## src/rtl/display_rx.sv

```systemverilog
// Receive side of the LED-driver serial link: synchronises latch/blank/csel/sclk/sin,
// shifts bits into a holding register and commits it to one of eight row registers on latch.
module display_rx #(
    parameter int DATA_W      = 32,
    parameter int SYNC_STAGES = 2
) (
    input  logic                  clk,
    input  logic                  rst,
    input  logic                  latch_i,
    input  logic                  blank_i,
    input  logic [2:0]            csel_i,
    input  logic                  sclk_i,
    input  logic                  sin_i,
    output logic [8*DATA_W-1:0]   row_data_o,
    output logic [7:0]            row_valid_o,
    output logic                  update_o,
    output logic [2:0]            update_row_o,
    output logic                  blank_o,
    output logic                  len_err_o,
    output logic [15:0]           err_cnt_o
);

    localparam logic [6:0] CNT_FULL = 7'(DATA_W);
    localparam logic [6:0] CNT_MAX  = 7'(DATA_W + 1);

    function automatic logic [15:0] sat_inc16(input logic [15:0] v);
        return (v == 16'hFFFF) ? v : v + 16'd1;
    endfunction

    function automatic logic [6:0] sat_inc_cnt(input logic [6:0] v);
        return (v == CNT_MAX) ? v : v + 7'd1;
    endfunction

    logic [SYNC_STAGES-1:0]      sclk_sync, latch_sync, blank_sync, sin_sync;
    logic [SYNC_STAGES-1:0][2:0] csel_sync;
    logic                        sclk_prev, latch_prev;
    logic                        sclk_rise_p0, latch_rise_p0;
    logic                        sclk_s, latch_s, sin_s;
    logic [2:0]                  csel_s;

    logic [DATA_W-1:0]           shreg, shreg_nx;
    logic [6:0]                  bit_cnt, cnt_nx;
    logic [7:0][DATA_W-1:0]      rows;
    logic [7:0]                  row_valid;
    logic                        update, len_err;
    logic [2:0]                  update_row;
    logic [15:0]                 err_cnt;

    assign sclk_s  = sclk_sync[SYNC_STAGES-1];
    assign latch_s = latch_sync[SYNC_STAGES-1];
    assign sin_s   = sin_sync[SYNC_STAGES-1];
    assign csel_s  = csel_sync[SYNC_STAGES-1];

    // Stage p0: synchronisers and registered edge detects. sclk/latch idle high at reset
    // so a level already high on release is not mistaken for an edge.
    always_ff @(posedge clk or posedge rst) begin
        if (rst) begin
            sclk_sync     <= '1;
            latch_sync    <= '1;
            sclk_prev     <= 1'b1;
            latch_prev    <= 1'b1;
            blank_sync    <= '0;
            sin_sync      <= '0;
            csel_sync     <= '0;
            sclk_rise_p0  <= 1'b0;
            latch_rise_p0 <= 1'b0;
        end else begin
            sclk_sync     <= {sclk_sync[SYNC_STAGES-2:0], sclk_i};
            latch_sync    <= {latch_sync[SYNC_STAGES-2:0], latch_i};
            blank_sync    <= {blank_sync[SYNC_STAGES-2:0], blank_i};
            sin_sync      <= {sin_sync[SYNC_STAGES-2:0], sin_i};
            csel_sync     <= {csel_sync[SYNC_STAGES-2:0], csel_i};
            sclk_prev     <= sclk_s;
            latch_prev    <= latch_s;
            sclk_rise_p0  <= sclk_s & ~sclk_prev;
            latch_rise_p0 <= latch_s & ~latch_prev;
        end
    end

    // Shift is resolved before the latch decision so a coincident latch sees the new bit.
    always_comb begin
        shreg_nx = shreg;
        cnt_nx   = bit_cnt;
        if (sclk_rise_p0) begin
            shreg_nx = (shreg << 1) | DATA_W'(sin_s);
            cnt_nx   = sat_inc_cnt(bit_cnt);
        end
    end

    // Stage p1: shift register, row commit and error accounting.
    always_ff @(posedge clk or posedge rst) begin
        if (rst) begin
            shreg      <= '0;
            bit_cnt    <= '0;
            rows       <= '0;
            row_valid  <= '0;
            update     <= 1'b0;
            update_row <= '0;
            len_err    <= 1'b0;
            err_cnt    <= '0;
        end else begin
            update  <= 1'b0;
            len_err <= 1'b0;
            shreg   <= shreg_nx;
            if (latch_rise_p0) begin
                bit_cnt <= '0;
                if (cnt_nx == CNT_FULL) begin
                    rows[csel_s]      <= shreg_nx;
                    row_valid[csel_s] <= 1'b1;
                    update            <= 1'b1;
                    update_row        <= csel_s;
                end else begin
                    len_err <= 1'b1;
                    err_cnt <= sat_inc16(err_cnt);
                end
            end else begin
                bit_cnt <= cnt_nx;
            end
        end
    end

    assign row_data_o   = rows;
    assign row_valid_o  = row_valid;
    assign update_o     = update;
    assign update_row_o = update_row;
    assign blank_o      = blank_sync[SYNC_STAGES-1];
    assign len_err_o    = len_err;
    assign err_cnt_o    = err_cnt;

endmodule

```

## config.mk

```make
export PLATFORM = ihp-sg13g2
export DESIGN_NAME = display_rx
export DESIGN_NICKNAME = d
export VERILOG_FILES = /design/src/rtl/display_rx.sv
export SDC_FILE = /design/constraint.sdc
export NUM_CORES = 1
export LEC_CHECK = 0
export ABC_AREA = 1
export BUFFER_PORTS_ARGS = -buffer_cell sg13g2_buf_4
export CAP_MARGIN = 20
export CORE_UTILIZATION = 45
export DETAILED_ROUTE_END_ITERATION = 12
export GPL_ROUTABILITY_DRIVEN = 0
export PLACE_DENSITY = 0.69
export SLEW_MARGIN = 20
export SYNTH_ARGS = -nofsm -noshare
export SYNTH_HDL_FRONTEND = slang
export SYNTH_SLANG_ARGS = --single-unit
export TNS_END_PERCENT = 30
```

## constraint.sdc

```tcl
create_clock -name clk -period 10.1 [get_ports clk]
set_clock_uncertainty 0.1 [all_clocks]
set_input_delay 2.02 -clock clk [delete_from_list [all_inputs] [get_ports clk]]
set_output_delay 2.02 -clock clk [all_outputs]
set_load 0.1 [all_outputs]
```

# Word-level counts from Yosys, hierarchy flattened
# Index checks and enable logic that the tools add are counted.
dict set report op_classes {
  addsub 2
  order_cmp 2
  eq_ne 3
  mux 13
  bitwise_logic 8
  n_reduce_logical 3
}
# operator n
set ops {}
lappend ops {{bitwise mux 256 bit} 1}
lappend ops {{demux 32 bit (select 3 bit)} 1}
lappend ops {{two-way mux 32 bit} 2}
lappend ops {{bitwise OR 32 x 1 -> 32 bit} 1}
lappend ops {{two-way mux 7 bit} 3}
lappend ops {{adder 16 x 1 -> 16 bit (second input constant)} 1}
lappend ops {{== test 16 bit (second input constant)} 1}
lappend ops {{== test 7 x 6 -> 1 bit (second input constant)} 2}
lappend ops {{bitwise OR 8 bit} 1}
lappend ops {{adder 7 x 1 -> 7 bit (second input constant)} 1}
lappend ops {{two-way mux 1 bit} 5}
lappend ops {{less-than comparator 3 x 4 -> 1 bit (second input constant)} 1}
lappend ops {{inverter 1 bit} 4}
lappend ops {{demux 1 bit (select 3 bit)} 1}
lappend ops {{>= comparator 3 x 1 -> 1 bit (second input constant)} 1}
lappend ops {{AND reduction 3 bit} 1}
lappend ops {{bitwise AND 1 bit} 2}
lappend ops {{AND reduction 2 bit} 1}
lappend ops {{logical AND 1 bit} 1}
dict set report word_totals {
  reg_bits 342
  in_bits 9
  word_cells 56
}

# Depth between registers and ports, before layout
# Gate-level depths: netlist (run 1).
dict set report depth {
  word_depth 6
  depth_mapped 14
  mapped_depth_nobuf 12
}

# Least setup slack after synthesis (run 1)
# Ideal clock, no wire load.
dict set report synth_path {
  kind {register -> output}
  start {register err_cnt[4], in the netlist err_cnt_o[4]}
  end {output err_cnt_o[4]}
  arrival_ns 0.483
  required_ns 7.980
  setup_slack_ns 7.497
  path_stages_with_launch 1
  n_path_buf 0
  path_cell_list {dfrbpq_1}
}
# item line_no
set synth_rtl {}
lappend synth_rtl {{from (decl)} 47} ;# logic [15:0] err_cnt;
lappend synth_rtl {{from (signal assigned)} 114} ;# err_cnt <= sat_inc16(err_cnt);
lappend synth_rtl {{to (decl)} 20} ;# output logic [15:0] err_cnt_o
# No word-level cell between the ends.

==> flow_summary.yaml, run 1 <==
routing:
  wirelength_metal2_um: 29000
  drtAntennaViolNets: 0
  viasPerCell: 5.71
  dr.pass1.iters: 4
  dr_wl_metal3_um: 25700
  drc: 0
  drt-total-wl_um: 55400
  drt_first_iter_violations: 527
  dr_total_vias: 10500
  avgRoutedWirePerCell_um: 30.0
  wl_metal4_um: 722
timing:
  timing.final.crit_share_pct: 36.2
  slew_violations: 0
  timing.hold.ws_ps: 92.1
  slew_headroom_pct: 79.4
  tightest_slew_ps: 516
  drv_fanout: 0
  rsz0062_at_grt: "false"
  max_freq_mhz: 274
  period_minus_slack_ps: 3660
  fin_setup_tns_ps: 0
  finalSetupViolCount: 0
  finalHoldViolCount: 0
synth:
  seq_area_frac_synth_pct: 65.8
  synth_area_per_cell_um2: 17.9
  synth.most_common_cell: "dfrbpq_1"
  synth_top_area_share_pct: 65.8
  synth_ff_type: "dfrbpq_1"
  yosys-top-cells-area: "dfrbpq_1, o21ai_1, nand2_1"
  synth_warnings: 1
  synth.distinct_cells: 25
  synthTopCellsByCount: "dfrbpq_1, inv_1, nand2_1"
  syn_area_um2: 25500
  yosys.area.top_type: "dfrbpq_1"
  synthCells: 1421
  synth-seq-cells: 342
  syn_nets: 1430
place:
  place_inst: 1789
  numPortBuffers: 294
  dp_hpwl_um: 43800
  postPlaceCellArea_um2: 30100
global_route:
  grt_pass1_vias: 10800
  grt_start_max_net_pins: 9
  grt.overflow.total: 0
  antenna_found_initial: 0
  grt_pass1_wl_um: 82100
  grt.total_usage_pct: 9.54
floorplan:
  die_w_um: 273
  rows: 62
  start_util_pct: 45.8
  die_h_um: 273
  tap_cells: 0
  ios: 295
  core_um2: 55700
  dieArea_um2: 74500
final_layout:
  area_delta_synth_final_pct: 27.4
  ff_latch_area_um2: 16800
  num_antenna_cells: 0
  design_area_um2: 32500
  finalNonFillerCells: 1847
  layout-drive-gt1-share_pct: 20.6
  nets: 1852
  multiInputGateArea_um2: 6240
  nFillCells: 2799
worst_hold_path:
  hold-path-endpoint: "csel_s[0]$_DFF_PP0_"
  holdPathStages: 0
  min_path_type: "flop to flop"
  min-delay-start: "csel_sync[0]$_DFF_PP0_"
power_and_ir_drop:
  power_w: 0.00330
  ir_worst_vdd_mv: 2.02
  power.leakage_nw: 1710
  power.density_nw_per_um2: 102
critical_path:
  rr_endpoint: "row_data_o[231]$_DFFE_PP0P_"
  reg2reg_from: "sclk_rise_p0$_DFF_PP0_"
  start_kind: "primary input"
  reg2reg_slack_ps: 7080
  reg2reg_depth: 17
  critPathKind: "primary input to asynchronous set/reset pin"
  cp_data_required_time_ps: 10160
  end_kind: "asynchronous set/reset pin"
  cp.arrival_ps: 3710
  cp_max_fo: 8
clocking:
  root_buffer: "buf_8"
  clk_pin_slew_worst_paths_ps: 30
  clockBufferDepth: 3
  clk_latency_ps: 320
  cts_setup_buffers: 0
  cts_tree: "built"
  htreeDepth: 3
  postCtsHoldBufs: 0
  cts_resized: 0
  cts.sinks: 342
  cts-buffers-inserted: 52
run_status:
  run_status: "completed"
job:
  max-cap-violations: 0
power by group:
group / internal [W] / switching (W)
Combinational: 0.0000579 / 0.000173
Sequential: 0.00191 / 0.0000221
Clock: 0.000752 / 0.000385
per-stage QoR:
step | util (%) | setup WS, ps
final | 58.3 | 6440
after global routing | 58.3 | 6290
after CTS | 58.3 | 6430
after detailed placement | 54.0 | 6090
after global placement | 54.0 | 6140
after floorplan | - | 2010
cells by family after synthesis:
logic type	after synthesis	synth area share, %
AOI/OAI and AO/OA	271	9.66
DFF	342	65.8
xor gates and xnor gates	12	0.684
buffers and inverters	382	9.74
and+or+nand+nor	384	12.0
muxes	30	2.14
cell type report:
type / count / share of cell area, %
Timing Repair Buffer: 473 / 17.1
Inverter: 277 / 4.64
Sequential cell: 342 / 51.6
Clock inverter: 1 / 0.0224
Multi-Input combinational cell: 697 / 19.2
Clock buffer: 57 / 7.36
cell usage in the layout (no fill, tap or decap), drive strengths merged:
| cell type | count |
|---|---|
| nor3 | 15 |
| dfrbpq | 342 |
| a21o | 1 |
| and2 | 2 |
| nand2b | 10 |
| xnor2 | 7 |
| inv | 278 |
| xor2 | 5 |
| nor2 | 14 |
| or2 | 1 |
| o21ai | 261 |
| a21oi | 9 |
| nand3 | 28 |
| and3 | 1 |
| nor2b | 7 |
| buf | 530 |
| nand2 | 298 |
| nand4 | 8 |
| mux2 | 30 |
worst max-delay path: stages:
cell and delay [ps]:
buf_4 60, inv_1 150, buf_1 230, buf_1 200, buf_1 210, buf_1 220
buf_1 230, buf_1 210, buf_1 190
per-layer routing:
metal	vias to the layer above	share of wire [%]	GRT usage [%]
Metal5	-	0.0072	0
Metal4	2	1.3	0
Metal3	135	46	15.9
Metal2	4909	52	22.9
Metal1	5495	-	-
registers in the layout, summed over array words and instances, names as in the netlist, 2 cells and up:
signal	cells
bit_cnt	7
blank_sync	2
csel_s	3
csel_sync	3
err_cnt_o	16
latch_sync	2
row_data_o	256
row_valid_o	8
sclk_sync	2
shreg	32
sin_sync	2
update_row_o	3
worst max path at each step:
stage	slack, ps	endpoint	startpoint
2_1_floorplan	2010	bit_cnt[0]$_DFF_PP0_	rst
3_3_place_gp	6140	len_err_o$_DFF_PP0_	rst
3_5_place_dp	6090	len_err_o$_DFF_PP0_	rst
4_1_cts	6430	row_data_o[137]$_DFFE_PP0P_	rst
5_1_grt	6290	row_data_o[253]$_DFFE_PP0P_	rst
6_report	6440	len_err_o$_DFF_PP0_	rst
Note: power is estimated with default switching activity, not from simulation.
==> run 2, diff against run 1 <==
PLACE_DENSITY = 0.72   (was 0.69)
clock period = 3 ns   (was 10.1 ns; I/O delays follow)
==> flow_summary.yaml, run 2 (same netlist as run 1, synthesis figures left out) <==
timing:
  timing.final.crit_share_pct: 80.6
  fin_setup_tns_ps: 0
  rsz0062_at_grt: "false"
  tightest_slew_ps: 370
  slew_violations: 0
  max_freq_mhz: 414
  period_minus_slack_ps: 2420
  slew_headroom_pct: 85.3
  finalSetupViolCount: 0
  finalHoldViolCount: 0
  drv_fanout: 0
clocking:
  cts_resized: 0
  clockBufferDepth: 3
  clk_pin_slew_worst_paths_ps: 30
  root_buffer: "buf_8"
  cts.sinks: 342
  cts_setup_buffers: 0
  clk_latency_ps: 320
  htreeDepth: 3
  postCtsHoldBufs: 0
  cts-buffers-inserted: 52
  cts_tree: "built"
floorplan:
  die_h_um: 273
  tap_cells: 0
  start_util_pct: 45.8
  rows: 62
  core_um2: 55700
  ios: 295
  dieArea_um2: 74500
  die_w_um: 273
critical_path:
  reg2reg_depth: 13
  critPathKind: "flop to flop"
  start_kind: "flop"
  worst-path-buf-inv: 2
  crit_top_cell: "nand2_1"
  reg2reg_slack_ps: 580
  startpoint: "sclk_rise_p0$_DFF_PP0_"
  crit_family: "simple AND/OR/NAND/NOR gates"
  cp_max_fo: 8
  cp.arrival_ps: 2500
  critPathSlowestCell: "and2_1"
  crit_path_max_incr_delay_ps: 330
  crit_chain: "nand3_1 > nor2_1 > nand2_1 > xor2_1 > nand2_1 > nor3_2 > nand2_2 > nor2_2 > and2_1 > buf_1 > buf_1 > nand2_1 > o21ai_1"
  end_kind: "flop"
  rr_endpoint: "row_data_o[228]$_DFFE_PP0P_"
  reg2reg_from: "sclk_rise_p0$_DFF_PP0_"
  cp_data_required_time_ps: 3080
power_and_ir_drop:
  power.density_nw_per_um2: 341
  ir_worst_vdd_mv: 14.0
  power.leakage_nw: 1710
global_route:
  antenna_found_initial: 0
  grt_start_max_net_pins: 9
  grt.total_usage_pct: 9.59
  grt_pass1_vias: 10800
  grt_pass1_wl_um: 82500
  grt.overflow.total: 0
final_layout:
  final_cell_mix: "dfrbpq_1, buf_4, inv_1, nand2_1, o21ai_1"
  layout-drive-gt1-share_pct: 20.9
  layout_commonest_cell: "dfrbpq_1"
  num_antenna_cells: 0
  finalNonFillerCells: 1864
  nets: 1869
  largest_reg_flops: 256
  area_delta_synth_final_pct: 28.1
  nFillCells: 2765
worst_hold_path:
  hold-path-endpoint: "csel_s[1]$_DFF_PP0_"
  min_path_type: "flop to flop"
  min-delay-start: "csel_sync[1]$_DFF_PP0_"
  holdPathStages: 0
routing:
  viasPerCell: 5.65
  drtAntennaViolNets: 0
  avgRoutedWirePerCell_um: 29.9
  dr.pass1.iters: 4
  dr_total_vias: 10500
  drt_first_iter_violations: 551
  drc: 0
  drt-total-wl_um: 55800
place:
  numPortBuffers: 294
  place_inst: 1806
  dp_hpwl_um: 43400
run_status:
  run_status: "completed"
job:
  max-cap-violations: 0
-- run 2: layer usage --
layer	wire, um	vias to the layer above	share of wire, %	GRT usage, %
Metal1	-	5518	-	-
Metal2	28600	4874	51	22.8
Metal3	26200	141	47	16.2
Metal4	969	2	1.7	0
Metal5	21	-	0.038	0
-- run 2: final cells by class --
class	count	area [um2]	area share, %
flip-flops and latches	342	16800	51.4
multi-input cells	697	6240	19.1
repair buffers	490	5720	17.5
clock buffers	57	2390	7.32
inverters	277	1510	4.64
clock inverters	1	7.26	0.0222
-- run 2: worst max-delay path by stage --
stage,end,slack [ps],depth (start not counted)
finish,row_data_o[228]$_DFFE_PP0P_,580,13
global route,err_cnt_o[3]$_DFFE_PP0P_,320,11
CTS,err_cnt_o[3]$_DFFE_PP0P_,610,11
detailed placement,err_cnt_o[3]$_DFFE_PP0P_,630,11
global placement,row_data_o[230]$_DFFE_PP0P_,750,13
floorplan,bit_cnt[0]$_DFF_PP0_,610,1
-- run 2: report_power, final --
group | switching, W | internal (W)
sequential | 0.0000771 | 0.00642
combinational | 0.000576 | 0.000196
clock | 0.00132 | 0.00253
total | 0.00197 | 0.00915
-- run 2: worst reg2reg max path: stages (launching register included) --
cell and delay (ps):
dfrbpq_1 230, nand3_1 150, nor2_1 170, nand2_1 130
xor2_1 130, nand2_1 90, nor3_2 100, nand2_2 150
nor2_2 170, and2_1 330, buf_1 200, buf_1 180
nand2_1 90, o21ai_1 50
-- run 2: per-stage QoR --
step	utilization [%]	power [W]	hold slack, ps	cell area [um2]	setup WS (ps)
after CTS	58.6	0.0111	85.0	32600	606
after detailed placement	54.3	0.00733	84.2	30200	634
final	58.6	0.0111	87.8	32600	583
after floorplan	-	0.00702	83.6	25500	608
after global placement	54.3	0.00732	85.7	30200	751
after global routing	58.6	0.0114	91.4	32600	325
==> run 3, diff against run 2 <==
ABC_AREA = 0   (was 1)
PLACE_DENSITY = 0.69   (was 0.72)
clock period = 2.4 ns   (was 3 ns; I/O delays follow)
==> flow_summary.yaml, run 3 <==
timing:
  rsz0062_at_grt: "false"
  finalSetupViolCount: 0
  period_minus_slack_ps: 2130
  finalHoldViolCount: 0
  fin_setup_tns_ps: 0
  max_freq_mhz: 469
  slew_headroom_pct: 76.1
  timing.final.crit_share_pct: 88.8
  tightest_slew_ps: 599
  slew_violations: 0
  drv_fanout: 0
critical_path:
  cp.arrival_ps: 2230
  cp_data_required_time_ps: 2500
  rr_endpoint: "row_data_o[6]$_DFFE_PP0P_"
  reg2reg_depth: 7
  reg2reg_from: "sclk_rise_p0$_DFF_PP0_"
  start_kind: "flop"
  cp_max_fo: 8
  startpoint: "sclk_rise_p0$_DFF_PP0_"
  crit_path_max_incr_delay_ps: 500
  reg2reg_slack_ps: 270
  critPathSlowestCell: "nor4_2"
  end_kind: "flop"
  critPathKind: "flop to flop"
  crit_top_cell: "buf_1"
  endpoint: "row_data_o[6]$_DFFE_PP0P_"
  crit_chain: "nand4_1 > nor2_2 > o21ai_1 > buf_1 > nor4_2 > buf_1 > mux2_1"
job:
  max-cap-violations: 0
global_route:
  grt_pass1_wl_um: 71200
  grt_pass1_vias: 8398
  grt.overflow.total: 0
  grt.total_usage_pct: 8.70
  grt_start_max_net_pins: 9
  antenna_found_initial: 0
floorplan:
  tap_cells: 0
  start_util_pct: 45.8
  dieArea_um2: 72500
  rows: 61
  core_um2: 53900
  die_h_um: 269
  die_w_um: 269
  ios: 295
final_layout:
  largest_reg_flops: 256
  nets: 1247
  nFillCells: 2532
  layout_commonest_cell: "dfrbpq_1"
  ff_latch_area_um2: 16800
  multiInputGateArea_um2: 6420
  final_cell_mix: "dfrbpq_1, buf_4, mux2_1, buf_1, buf_16"
  area_delta_synth_final_pct: 25.4
  num_antenna_cells: 0
  layout-drive-gt1-share_pct: 30.8
power_and_ir_drop:
  p_int_w: 0.0113
  clkPwrFrac_pct: 35.4
  ir_worst_vdd_mv: 8.88
  power.leakage_nw: 1730
  power.density_nw_per_um2: 436
  pwr-share-seq_pct: 59.4
  power_frac_comb_pct: 5.2
  power_w: 0.0135
  p_switching_w: 0.00220
  p_sw_share_pct: 16.3
synth:
  synth_area_per_cell_um2: 29.8
  yosys-top-cells-area: "dfrbpq_1, mux2_1, buf_16"
  yosys.area.top_type: "dfrbpq_1"
  seq_area_frac_synth_pct: 67.8
  synth-seq-cells: 342
  synth.most_common_cell: "dfrbpq_1"
  syn_area_um2: 24700
  synth_warnings: 1
  synth.distinct_cells: 29
  synth_top_area_share_pct: 67.8
  syn_nets: 837
  synthTopCellsByCount: "dfrbpq_1, mux2_1, buf_1"
  synth_ff_type: "dfrbpq_1"
  synthCells: 828
clocking:
  clk_pin_slew_worst_paths_ps: 30
  cts_resized: 0
  postCtsHoldBufs: 0
  cts-buffers-inserted: 52
  cts_setup_buffers: 0
  clk_latency_ps: 320
  cts.sinks: 342
  clockBufferDepth: 3
  htreeDepth: 3
  cts_tree: "built"
  root_buffer: "buf_8"
place:
  numPortBuffers: 294
  dp_hpwl_um: 37900
routing:
  drc: 0
  avgRoutedWirePerCell_um: 39.2
  drt-total-wl_um: 48700
  drtAntennaViolNets: 0
  dr_total_vias: 7538
  wirelength_metal2_um: 26600
  wl_metal4_um: 251
  drt_first_iter_violations: 308
  viasPerCell: 6.07
  dr_wl_metal3_um: 21900
  dr.pass1.iters: 4
run_status:
  run_status: "completed"
worst_hold_path:
  min_path_type: "flop to flop"
run 3: cell types whose count changed after synthesis, sizes merged, moves of 21 or more:
cell | before | now
buf | 105 | 76
inv | 277 | 13
mux2 | 30 | 292
nand2 | 298 | 9
nand3 | 28 | 7
o21ai | 261 | 4
run 3: per-stage QoR:
step	instance area [um2]	hold WS (ps)	utilization [%]	std cells	setup WS (ps)
floorplan	24700	83.6	-	828	128
global placement	28600	84.0	53.0	1184	279
detailed placement	28600	84.2	53.0	1184	211
CTS	31000	91.6	57.5	1242	201
global route	31000	94.4	57.5	1242	52.9
finish	31000	91.4	57.5	1242	268
run 3: kinds of logic (layout without fill, tap and decap cells):
kind of cell / Yosys count / after routing / share of synthesized area [%]
buffers and inverters: 89 / 503 / 6.15
AND/OR/NAND/NOR: 79 / 79 / 3.25
AO/OA/AOI/OAI: 10 / 10 / 0.367
multiplexers: 292 / 292 / 21.5
flip-flops: 342 / 342 / 67.8
XOR/XNOR: 16 / 16 / 0.940
run 3: area by class of cell:
cell class	count	area share [%]
clock buffers	57	7.71
clock inverters	1	0.0234
inverters	13	0.246
multi-input cells	397	20.7
flip-flops and latches	342	54.1
repair buffers	432	17.2
run 3: routing by layer:
metal / vias up / track usage, % / part of all wire (%)
Metal1: 3954 / - / -
Metal2: 3537 / 21.6 / 55
Metal3: 47 / 13.9 / 45
Metal4: 0 / 0 / 0.52
Metal5: - / 0 / 0
run 3: how the worst min path moves through the flow:
stage / startpoint / endpoint / slack, ps / cells after the start
floorplan: blank_sync[0]$_DFF_PP0_ / blank_sync[1]$_DFF_PP0_ / 80 / 0
global placement: csel_sync[0]$_DFF_PP0_ / csel_s[0]$_DFF_PP0_ / 80 / 0
detailed placement: blank_sync[0]$_DFF_PP0_ / blank_sync[1]$_DFF_PP0_ / 80 / 0
CTS: blank_sync[0]$_DFF_PP0_ / blank_sync[1]$_DFF_PP0_ / 90 / 0
global route: blank_sync[0]$_DFF_PP0_ / blank_sync[1]$_DFF_PP0_ / 90 / 0
finish: blank_sync[0]$_DFF_PP0_ / blank_sync[1]$_DFF_PP0_ / 90 / 0
run 3: worst max-delay path, delay by kind of cell (launching register included):
family / cells / cell delay, ps
compound gates: 1 / 80
buf+inv: 2 / 460
flops: 1 / 260
mux: 1 / 200
simple gates: 3 / 910
run 3: power groups by stage:
| stage | combinational [W] | clock (W) | sequential [W] |
|---|---|---|---|
| after floorplan | 0.000327 | 0 | 0.00823 |
| after global placement | 0.000701 | 0 | 0.00809 |
| after detailed placement | 0.000709 | 0 | 0.00809 |
| after CTS | 0.000717 | 0.00482 | 0.00803 |
| after global routing | 0.000770 | 0.00503 | 0.00804 |
| final | 0.000701 | 0.00478 | 0.00803 |
